===== src/rtl/fetch_unit.sv =====
`default_nettype none
// ============================================================================
// Module      : fetch_unit
// Description : Single-outstanding instruction fetch FSM with decode handshake
//               and a sticky misaligned-target fault.
// Revision    : 1.0
// ============================================================================
module fetch_unit #(
    parameter logic [31:0] RESET_PC = 32'h0000_0000
) (
    input  logic        clk,
    input  logic        reset,
    output logic        imem_req_valid,
    input  logic        imem_req_ready,
    output logic [31:0] imem_addr,
    input  logic        imem_resp_valid,
    input  logic [31:0] imem_resp_data,
    output logic [31:0] i_fetch,
    output logic [31:0] pc,
    output logic        fetch_valid,
    input  logic        decode_ready,
    input  logic [31:0] next_pc,
    output logic        fault,
    output logic [31:0] fetch_count
);

    localparam logic [1:0] S_REQ   = 2'd0;
    localparam logic [1:0] S_WAIT  = 2'd1;
    localparam logic [1:0] S_HOLD  = 2'd2;
    localparam logic [1:0] S_FAULT = 2'd3;

    logic [1:0]  state_q;
    logic [1:0]  state_d;
    logic [31:0] pc_q;
    logic [31:0] instr_q;
    logic [31:0] count_q;
    logic        fault_q;

    logic        accept;
    logic        misaligned;

    assign accept     = (state_q == S_HOLD) && decode_ready;
    assign misaligned = (next_pc[1:0] != 2'b00);

    // State register
    always_ff @(posedge clk) begin
        if (reset) begin
            state_q <= S_REQ;
        end else begin
            state_q <= state_d;
        end
    end

    // Next-state logic
    always_comb begin
        state_d = state_q;
        case (state_q)
            S_REQ:   if (imem_req_ready)  state_d = S_WAIT;
            S_WAIT:  if (imem_resp_valid) state_d = S_HOLD;
            S_HOLD:  if (decode_ready)    state_d = misaligned ? S_FAULT : S_REQ;
            S_FAULT: state_d = S_FAULT;
            default: state_d = S_REQ;
        endcase
    end

    // Output logic
    always_comb begin
        imem_req_valid = 1'b0;
        fetch_valid    = 1'b0;
        case (state_q)
            S_REQ:   imem_req_valid = 1'b1;
            S_HOLD:  fetch_valid    = 1'b1;
            default: begin
                imem_req_valid = 1'b0;
                fetch_valid    = 1'b0;
            end
        endcase
    end

    // Datapath: responses outside S_WAIT never touch the instruction register
    always_ff @(posedge clk) begin
        if (reset) begin
            pc_q    <= RESET_PC;
            instr_q <= 32'h0000_0000;
            count_q <= 32'h0000_0000;
            fault_q <= 1'b0;
        end else begin
            if ((state_q == S_WAIT) && imem_resp_valid) begin
                instr_q <= imem_resp_data;
            end
            if (accept) begin
                count_q <= count_q + 32'd1;
                if (misaligned) begin
                    fault_q <= 1'b1;
                end else begin
                    pc_q <= next_pc;
                end
            end
        end
    end

    assign imem_addr   = pc_q;
    assign pc          = pc_q;
    assign i_fetch     = instr_q;
    assign fault       = fault_q;
    assign fetch_count = count_q;

endmodule
`default_nettype wire


===== config.mk =====
export PLATFORM = asap7
export DESIGN_NAME = fetch_unit
export DESIGN_NICKNAME = d
export VERILOG_FILES = /design/src/rtl/fetch_unit.sv
export SDC_FILE = /design/constraint.sdc
export NUM_CORES = 1
export LEC_CHECK = 0
export ABC_AREA = 1
export BUFFER_PORTS_ARGS = -buffer_cell BUFx2_ASAP7_75t_R
export CAP_MARGIN = 0
export CORE_MARGIN = 1.2
export CORE_UTILIZATION = 30
export CORNER = WC
export DETAILED_ROUTE_END_ITERATION = 16
export PLACE_DENSITY = 0.57
export SYNTH_ARGS = -nofsm -noshare
export SYNTH_HDL_FRONTEND = slang
export SYNTH_SLANG_ARGS = --single-unit

===== constraint.sdc =====
# times in ps, capacitances in fF
create_clock -name clk -period 460 [get_ports clk]
set_input_delay 115 -clock clk [delete_from_list [all_inputs] [get_ports clk]]
set_output_delay 115 -clock clk [all_outputs]
set_load 1 [all_outputs]

Word level (Yosys, flattened, before mapping)
Index checks and enable logic that the tools add are counted.
{"block": "word_totals", "ff_bits": 99, "latchBits": 0, "mem_bits_rw": 0, "romBits": 0, "in_bits": 69, "out_inout_bits": 131, "wordCells": 27, "memories": 0}
{"block": "classes", "n_addsub": 1, "mul": 0, "div_mod_pow": 0, "order_cmp": 0, "n_eq_ne": 6, "shifts": 0, "n_mux": 7, "n_bitwise": 1, "n_reduce_logical": 7}
{"operator": "$add 32x1->32 const B", "n": 1}
{"operator": "$mux 2", "n": 4}
{"operator": "$pmux 2 s4", "n": 1}
{"operator": "$ne 2x2->1 const B", "n": 3}
{"operator": "$eq 2x2->1 const B", "n": 2}
{"operator": "$reduce_and 2->1", "n": 2}
{"operator": "$reduce_and 3->1", "n": 1}
{"operator": "$eq 2x1->1 const B", "n": 1}
{"operator": "$logic_and 1x1->1", "n": 2}
{"operator": "$logic_not 2->1", "n": 1}
{"operator": "$mux 1", "n": 2}
{"operator": "$reduce_bool 2->1", "n": 1}
{"operator": "$not 1->1", "n": 1}

Longest topological paths before layout
Gate-level depths: netlist (run 1).
{"block": "logic_depth", "depth_word": 4, "depth_mapped": 9, "ltp_nobuf": 9}

Least setup slack after synthesis (run 1)
No wires, ideal clock.
{"block": "synth_timing", "path_type": "register to register", "from": "reg state_q[1]", "to": "reg count_q[28] (netlist: fetch_count[28])", "setup_time_ps": 29.3, "arrival_time_ps": 356.5, "required_ps": 430.7, "slack_ps": 74.2, "stages_incl_launch_ff": 10, "synth_period_minus_slack_ps": 385.8, "cell_sequence": "DFFHQNx1 -> INVx2 -> NAND3x2 -> BUFx12f -> NOR2x2 -> NAND2x2 -> INVx1 -> NAND2x1 -> NOR3x1 -> NOR2x2"}
{"block": "synth_via", "elab_chain_len": 2}
{"element": "start: declaration", "line_no": "32", "source": "logic [1:0] state_q;"}
{"element": "start signal: assignment", "line_no": "50", "source": "state_q <= state_d;"}
{"element": "$eq 2x2->1", "line_no": "42", "source": "assign accept = (state_q == S_HOLD) && decode_ready;"}
{"element": "$logic_and 1x1->1", "line_no": "42"}
{"element": "end signal: assignment", "line_no": "92", "source": "count_q <= count_q + 32'd1;"}
{"element": "end: declaration", "line_no": "36", "source": "logic [31:0] count_q;"}
No other way between the ends.
A chain may end at the register's enable or synchronous reset.

Worst setup path in the final report (run 1)
{"block": "layout_timing", "from": "reg state_q[0]", "to": "out fetch_valid"}
{"block": "layout_via", "elab_chain_len": 2}
{"element": "$eq 2x2->1", "line_no": "70", "source": "case (state_q)"}
{"element": "$mux 1", "line_no": "70"}
{"element": "end: declaration", "line_no": "20", "source": "output logic fetch_valid,"}
No other way between the ends.

==> results of run 1 <==
through the flow:
step / setup slack, ps / power (mW)
3_3_place_gp: 22.0 / 0.316
2_1_floorplan: 74.2 / 0.297
5_1_grt: 11.4 / 0.464
4_1_cts: 22.8 / 0.454
6_report: 33.4 / 0.448
3_5_place_dp: 18.9 / 0.316
worst reg2reg max path: stages, from the launching register on:
cell,delay [ps]
DFFHQNx1,117
NAND3x2,79
BUFx2,66
NOR2x2,28
AND2x2,42
NAND2x2,26
NOR3x1,23
NOR2x1,19
cells in the mapped netlist:
master and count:
NAND2x2 4, NOR2x2 7, DFFHQNx1 99, AND3x1 9, NAND2x1 44, AOI221x1 1, INVx2 4, NOR3x1 10
OAI21x1 18, OR3x1 35, BUFx3 1, NAND3x2 2, OA21x2 66, INVx1 112, AO21x1 6, AND2x2 13
NOR2x1 66, OR2x2 1, INVx3 1, BUFx2 97, BUFx12f 1, NAND3x1 13, OA211x2 36, AOI21x1 10
cell families (layout without fill, tap and decap cells):
logic type,count (synthesis),after routing
compound gates,137,137
simple gates,204,204
flops,99,99
buf+inv,216,350
path summary, 6_finish.rpt:
kind | start | slack [ps] | cells after the start | to
worst max-delay path | state_q[0] | 33 | 3 | fetch_valid
worst min-delay path | imem_resp_valid | 56 | 3 | state_q[0]
worst max register to register | state_q[0] | 39 | 7 | fetch_count[25]
worst min register to register | imem_addr[1] | 97 | 2 | imem_addr[1]
power breakdown:
group | internal [mW] | switching (mW)
Combinational | 0.0412 | 0.0396
Sequential | 0.220 | 0.00436
Clock | 0.0685 | 0.0737
Total | 0.329 | 0.118
area by class of cell:
| class | instances | area [um^2] | area share, % |
|---|---|---|---|
| clock buffers | 12 | 1.87 | 2.04 |
| inverters | 117 | 5.23 | 5.73 |
| well taps | 116 | 3.38 | 3.70 |
| repair buffers | 217 | 16.0 | 17.6 |
| clock inverters | 4 | 0.437 | 0.479 |
| multi-input cells | 341 | 35.5 | 38.9 |
| flip-flops and latches | 99 | 28.9 | 31.6 |
state kept, by name (all words and copies together), names as in the netlist:
register / flops
state_q: 2
fault: 1
imem_addr: 32
fetch_count: 32
i_fetch: 32
metal layers:
layer | GRT usage, % | wire, um | up-vias
M4 | 2.60 | 144 | 113
M6 | 0 | 0 | 0
M1 | - | - | 2255
M2 | 14.1 | 747 | 2794
M7 | 0 | 0 | -
M5 | 2.87 | 119 | 0
M3 | 10.8 | 732 | 296
==> metrics.txt, run 1 <==
area fraction of the dominant cell type after synthesis=37.5%; Worst-Skew Late Latency=98 ps; min cycle time layout=427 ps; crit-path max cell delay=117 ps; adder-cell share of the synthesized area=0%; chip width=18.4 um; clock buffer depth=2; number of buffers created by CTS=9; Via density=6.02; first-pass GRT wire length=2680 um; core area=249 um^2; GRT overflow=0; most frequent cells in the layout=213 x BUFx2, 111 x INVx1, 99 x DFFHQNx1, 66 x NOR2x1, 66 x OA21x2; Row Count=58; Leak Pwr=1220 nW; GRT Util Overall=6.14%; fraction of layout cells with a size suffix above 1=46.6%; Crit Path Max Fanout=5; Post-Layout Cell Count=906; Initial Utilization=30.9%; Detailed Route Iter0 Violations=78; post-synthesis simple-gate area fraction=26.7%; CTS tree=built; synth top area cells=DFFHQNx1 37%, BUFx2 9.2%, OA21x2 8.7%, NOR2x1 7.5%, INVx1 6.4%; post-synthesis sequential area ratio=37.5%; post-route cell area=91.3 um^2; largest net degree at the start of global routing=33; Detailed Place HPWL=1370 um; WL/cell=1.92 um; xor-xnor portion of the synthesized cell area=0%; num ports=200; worst setup skew after layout=7.59 ps; fin util=36.6%; dpl cells=890; Antenna Cells=0; Setup violations, final=0; area grow syn2layout=18.6%; Detail Route Antenna Nets=0; DR pass1 iterations=4; die area=339 um^2; filler cell count=1277; # DRC=0; via count=5458; Hold Path Class=primary input to flop; crit end category=output port; TNS Setup=0 ps; synth unique cells=24; maxcap violations=0; critical-path cell list=INVx2 -> NOR2x1 -> BUFx2; placed cell area=89.0 um^2; Final #Nets=854; Post-Syn Nets=725; Routed WL=1740 um; Final period util=92.7%; Root Driver=BUFx4; vias in the first global route=5089; Worst EP required=345 ps; Setup CP Type=flop to output port; Arrival @ worst endpoint=312 ps; Netlist Area Pre-Place=77.0 um^2; power density cells=4910 mW/mm^2; most common cell after layout, fill and taps aside=BUFx2; CP startpoint kind=flop; largest family of logic cells by synthesized area=simple AND/OR/NAND/NOR gates; post_cts resized=0; Die H=18.4 um; Worst-Margin Slew=174 ps; max-slew violation count=0; peak supply drop=1880 uV; hold_ws=56.3 ps; Seq cells post-synth=99; slowest CP cell=DFFHQNx1; Synth Instances=656; CTS Sinks=99; Max Fclk=2340 MHz; Post-CTS Setup Bufs=0; Clk pin slew, worst setup/hold paths=45 ps; syn_area_per_cell=0.117 um^2; warnings from Yosys=1; post-synthesis compound-gate area fraction=19.4%; status=completed; Final Hold Fails=0; hold buffer count at cts=0; GPL Wtd Cong=0.524; delay-heaviest family, CP=flip-flops; Yosys top cell by area=DFFHQNx1; unrepaired setup endpoints after global routing=no; H-tree lvl count=3; buffers and inverters on the worst path=2; slew margin rel.=45.6%; IO Port Bufs=199
(Power assumes the default switching activity.)
==> run 2: changes to the inputs <==
PLACE_DENSITY = default   (was 0.57)
SLEW_MARGIN = 20   (was default)
==> run 2 against run 1 <==
  * Combinational power hardly changed
  * Clock power down 21%
  * Count of clock-buffer cells in the layout decreased by 2
  * Critical path type unchanged
  * Sequential power barely moved
  * Sequential cell count unchanged
  * Routed wire length increased by 0.98%
  * Maximum frequency grew 0.19%
  * Die area did not move
  * First-iteration DRC count is 32% higher
==> metrics.txt, run 2 (same netlist as run 1, synthesis figures left out) <==
status=completed; post_cts resized=0; wl on M2=769 um; unrepaired setup endpoints after global routing=no; hold path cells=3; Crit Path Max Fanout=5; most common cell after layout, fill and taps aside=BUFx2; Detailed Place HPWL=1360 um; routed wl M4=153 um; Setup violations, final=0; first-pass GRT wire length=2720 um; Root Driver=BUFx4; area grow syn2layout=17.5%; overall power=0.418 mW; Worst EP required=345 ps; die area=339 um^2; CP Capture Point=fetch_valid; crit end category=output port; Arrival @ worst endpoint=311 ps; Routed WL=1760 um; via count=5557; chip width=18.4 um; WL/cell=1.95 um; fraction of layout cells with a size suffix above 1=46.4%; DR pass1 iterations=4; number of buffers created by CTS=9; Hold Path Class=primary input to flop; Final WS setup=34.2 ps; IO Port Bufs=199; Setup CP Type=flop to output port; CTS tree=built; CP startpoint=state_q[0]; GRT overflow=0; slew margin rel.=46.0%; dpl cells=887; CP startpoint kind=flop; H-tree lvl count=3; largest net degree at the start of global routing=46; Max Fclk=2350 MHz; min cycle time layout=426 ps; r2r startpoint=state_q[0]; most frequent cells in the layout=208 x BUFx2, 111 x INVx1, 99 x DFFHQNx1, 66 x NOR2x1, 66 x OA21x2; Via density=6.15; power density cells=4630 mW/mm^2; Worst-Skew Late Latency=99 ps; vias in the first global route=5236; Routed M3 length=717 um; Die H=18.4 um; GPL Wtd Cong=0.551; Post-Layout Cell Count=903; Row Count=58; num ports=200; Post-CTS Setup Bufs=0; GRT Util Overall=6.21%; Leak Pwr=1200 nW; Detail Route Antenna Nets=0; Clk pin slew, worst setup/hold paths=47 ps; Detailed Route Iter0 Violations=103; CTS Sinks=99; core area=249 um^2; # DRC=0; DR top layer=M5; Final period util=92.6%; Setup Slack @ Placement=26.7 ps; FF-to-FF path depth=8; Antenna Cells=0; Worst-Margin Slew=173 ps; max-slew violation count=0; peak supply drop=1380 uV; FF-to-FF setup slack=49 ps; Final #Nets=851; maxcap violations=0; hold buffer count at cts=0; worst r2r dst=fetch_count[28]; worst setup skew after layout=8.26 ps; Initial Utilization=30.9%; TNS Setup=0 ps; hold_ws=54.7 ps; clock buffer depth=2; Final Hold Fails=0
[run 2: cell types whose count changed in the layout (fill, tap and decap cells not counted), sizes merged]
cell | before | now
BUF | 229 | 224
INV | 121 | 123
[run 2: how the worst min path moves through the flow]
stage                               start            to
final                     imem_resp_valid    state_q[0]
after global routing      imem_resp_valid    state_q[0]
after CTS                 imem_resp_valid    state_q[0]
after detailed placement     imem_addr[0]  imem_addr[0]
after global placement       imem_addr[1]  imem_addr[1]
after floorplan              imem_addr[0]  imem_addr[0]
[run 2: routing by layer]
metal,global-route usage [%],vias up
M3,10.3,289
M5,3.03,0
M6,0,0
M7,0,-
M2,14.9,2909
M4,2.60,110
M1,-,2249
[run 2: worst max-delay path, stage by stage (launching register included)]
cell and delay (ps):
DFFHQNx1 117, INVx2 39, NOR2x1 24, BUFx2 33
[run 2: report_power, final]
| group | switching (mW) | internal, mW |
|---|---|---|
| clock | 0.0747 | 0.0377 |
| sequential | 0.00433 | 0.220 |
| combinational | 0.0395 | 0.0412 |
| total | 0.119 | 0.299 |
[run 2: stage by stage]
stage,util [%],area [um^2]
finish,36.3,90.5
global route,36.3,90.5
CTS,36.3,90.5
detailed placement,35.6,88.8
global placement,35.6,88.8
floorplan,-,77.0
[run 2: area by class of cell]
class                      count  area [um^2]
clock buffer                  10         1.04
clock inverter                 6        0.598
fill                        1278          159
inverter                     117         5.23
multi-input combinational    341         35.5
sequential                    99         28.9
tap                          116         3.38
timing repair buffer         214         15.8
==> run 3: changes to the inputs <==
PLACE_DENSITY = 0.51   (was default)
REMOVE_ABC_BUFFERS = 1   (was default)
==> run 3 against run 2 <==
  * Sequential share of layout area fell by 0.37 points
  * Utilization rose by 0.42 points
  * Die area did not move
  * Clock power rose by 28%
  * Combinational power rose by 0.5%
  * Critical path depth did not move
  * Critical endpoint unchanged
  * Largest cell class unchanged
  * Largest power group unchanged
==> metrics.txt, run 3 (same netlist as run 1, synthesis figures left out) <==
die area=339 um^2; hold buffer count at cts=0; Detailed Place HPWL=1400 um; maxcap violations=0; # DRC=0; unrepaired setup endpoints after global routing=no; routing usage on M2=15.4%; Reg power frac=50.0%; combinational power share=18.3%; CTS tree=built; Final period util=94.0%; worst r2r dst=fetch_count[25]; status=completed; power density cells=4910 mW/mm^2; Arrival @ worst endpoint=317 ps; Crit Path Max Fanout=5; FF-to-FF path depth=7; TNS Setup=0 ps; Sw Share=26.4%; Setup violations, final=0; Detail Route Antenna Nets=0; max-slew violation count=0; CTS Sinks=99; post-route cell area=91.5 um^2; Routed WL=1800 um; hold path cells=3; first-pass GRT wire length=2760 um; Initial Utilization=30.9%; Setup CP Type=flop to output port; DR pass1 iterations=3; Final #Nets=853; Leak Pwr=1220 nW; Post-CTS Setup Bufs=0; most frequent cells in the layout=210 x BUFx2, 111 x INVx1, 99 x DFFHQNx1, 66 x NOR2x1, 66 x OA21x2; Row Count=58; peak supply drop=1170 uV; Post-Layout Cell Count=905; min cycle time layout=432 ps; largest net degree at the start of global routing=34; Clk pin slew, worst setup/hold paths=47 ps; Root Driver=BUFx4; core area=249 um^2; Worst-Margin Slew=126 ps; number of buffers created by CTS=9; Hold Crit Endpoint=state_q[0]; GRT Util Overall=6.38%; post_cts resized=0; Hold Path Class=primary input to flop; Antenna Cells=0; most common cell after layout, fill and taps aside=BUFx2; P_sw=0.119 mW; Detailed Route Iter0 Violations=96; Worst EP required=345 ps; chip width=18.4 um; H-tree lvl count=3; Min-Delay Startpoint=imem_resp_valid; num ports=200; Via density=6.06; internal power=0.329 mW; placed cell area=89.0 um^2; Die H=18.4 um; gr busiest metal=M2; Max Fclk=2310 MHz; slew margin rel.=60.5%; clock buffer depth=2; via count=5482; vias in the first global route=5211; CP startpoint kind=flop; dpl cells=889; WL/cell=1.99 um; worst setup skew after layout=8.17 ps; GR Util M4=2.89%; GR Util M3=10.6%; Final Hold Fails=0; area grow syn2layout=18.8%; IO Port Bufs=199; crit end category=output port; fraction of layout cells with a size suffix above 1=46.5%; r2r startpoint=state_q[0]; GRT overflow=0; GPL Wtd Cong=0.548; Clk pwr share=31.7%; Worst-Skew Late Latency=99 ps; fin util=36.7%; FF-to-FF setup slack=46 ps; filler cell count=1276
run 3: changes by cell type in the layout (fill, tap and decap cells not counted), sizes merged:
cell | previous run | this run
BUF | 224 | 228
INV | 123 | 120
CKINVDC | 0 | 1
run 3: power by group through the flow:
| stage | combinational, mW | clock, mW | sequential, mW |
|---|---|---|---|
| 6_report | 0.0820 | 0.143 | 0.224 |
| 2_1_floorplan | 0.0523 | 0 | 0.233 |
| 3_5_place_dp | 0.0832 | 0 | 0.234 |
| 3_3_place_gp | 0.0834 | 0 | 0.234 |
| 5_1_grt | 0.0873 | 0.153 | 0.225 |
| 4_1_cts | 0.0835 | 0.147 | 0.225 |
run 3: how the worst max path moves through the flow:
stage / start / to / slack (ps)
floorplan: reset / imem_addr[10] / -165
global placement: decode_ready / fetch_count[25] / 28
detailed placement: decode_ready / fetch_count[25] / 26
CTS: state_q[0] / fetch_valid / 18
global route: state_q[0] / fetch_valid / 5
finish: state_q[0] / fetch_valid / 28
run 3: metal layers:
metal | vias up | routed length, um
M7 | - | 0
M6 | 0 | 0
M4 | 112 | 161
M3 | 266 | 730
M5 | 2 | 111
M1 | 2253 | -
M2 | 2849 | 798
run 3: final cells by class:
class | instances | area, um^2 | area share, %
multi-input cells | 341 | 35.5 | 38.8
flip-flops and latches | 99 | 28.9 | 31.5
repair buffers | 216 | 16.0 | 17.5
inverters | 117 | 5.23 | 5.72
well taps | 116 | 3.38 | 3.70
clock buffers | 12 | 1.87 | 2.04
clock inverters | 4 | 0.627 | 0.685
run 3: through the flow:
stage	total power, mW	setup slack [ps]	hold slack [ps]
after floorplan	0.286	-165	98.0
after global placement	0.317	27.6	96.6
after detailed placement	0.317	25.5	97.1
after CTS	0.455	18.4	49.0
after global routing	0.466	4.72	47.9
final	0.449	27.7	53.4
run 3: critical path, cell delays in order (launching register included):
cell,delay (ps)
DFFHQNx1,119
INVx2,40
NOR2x1,26
BUFx2,34
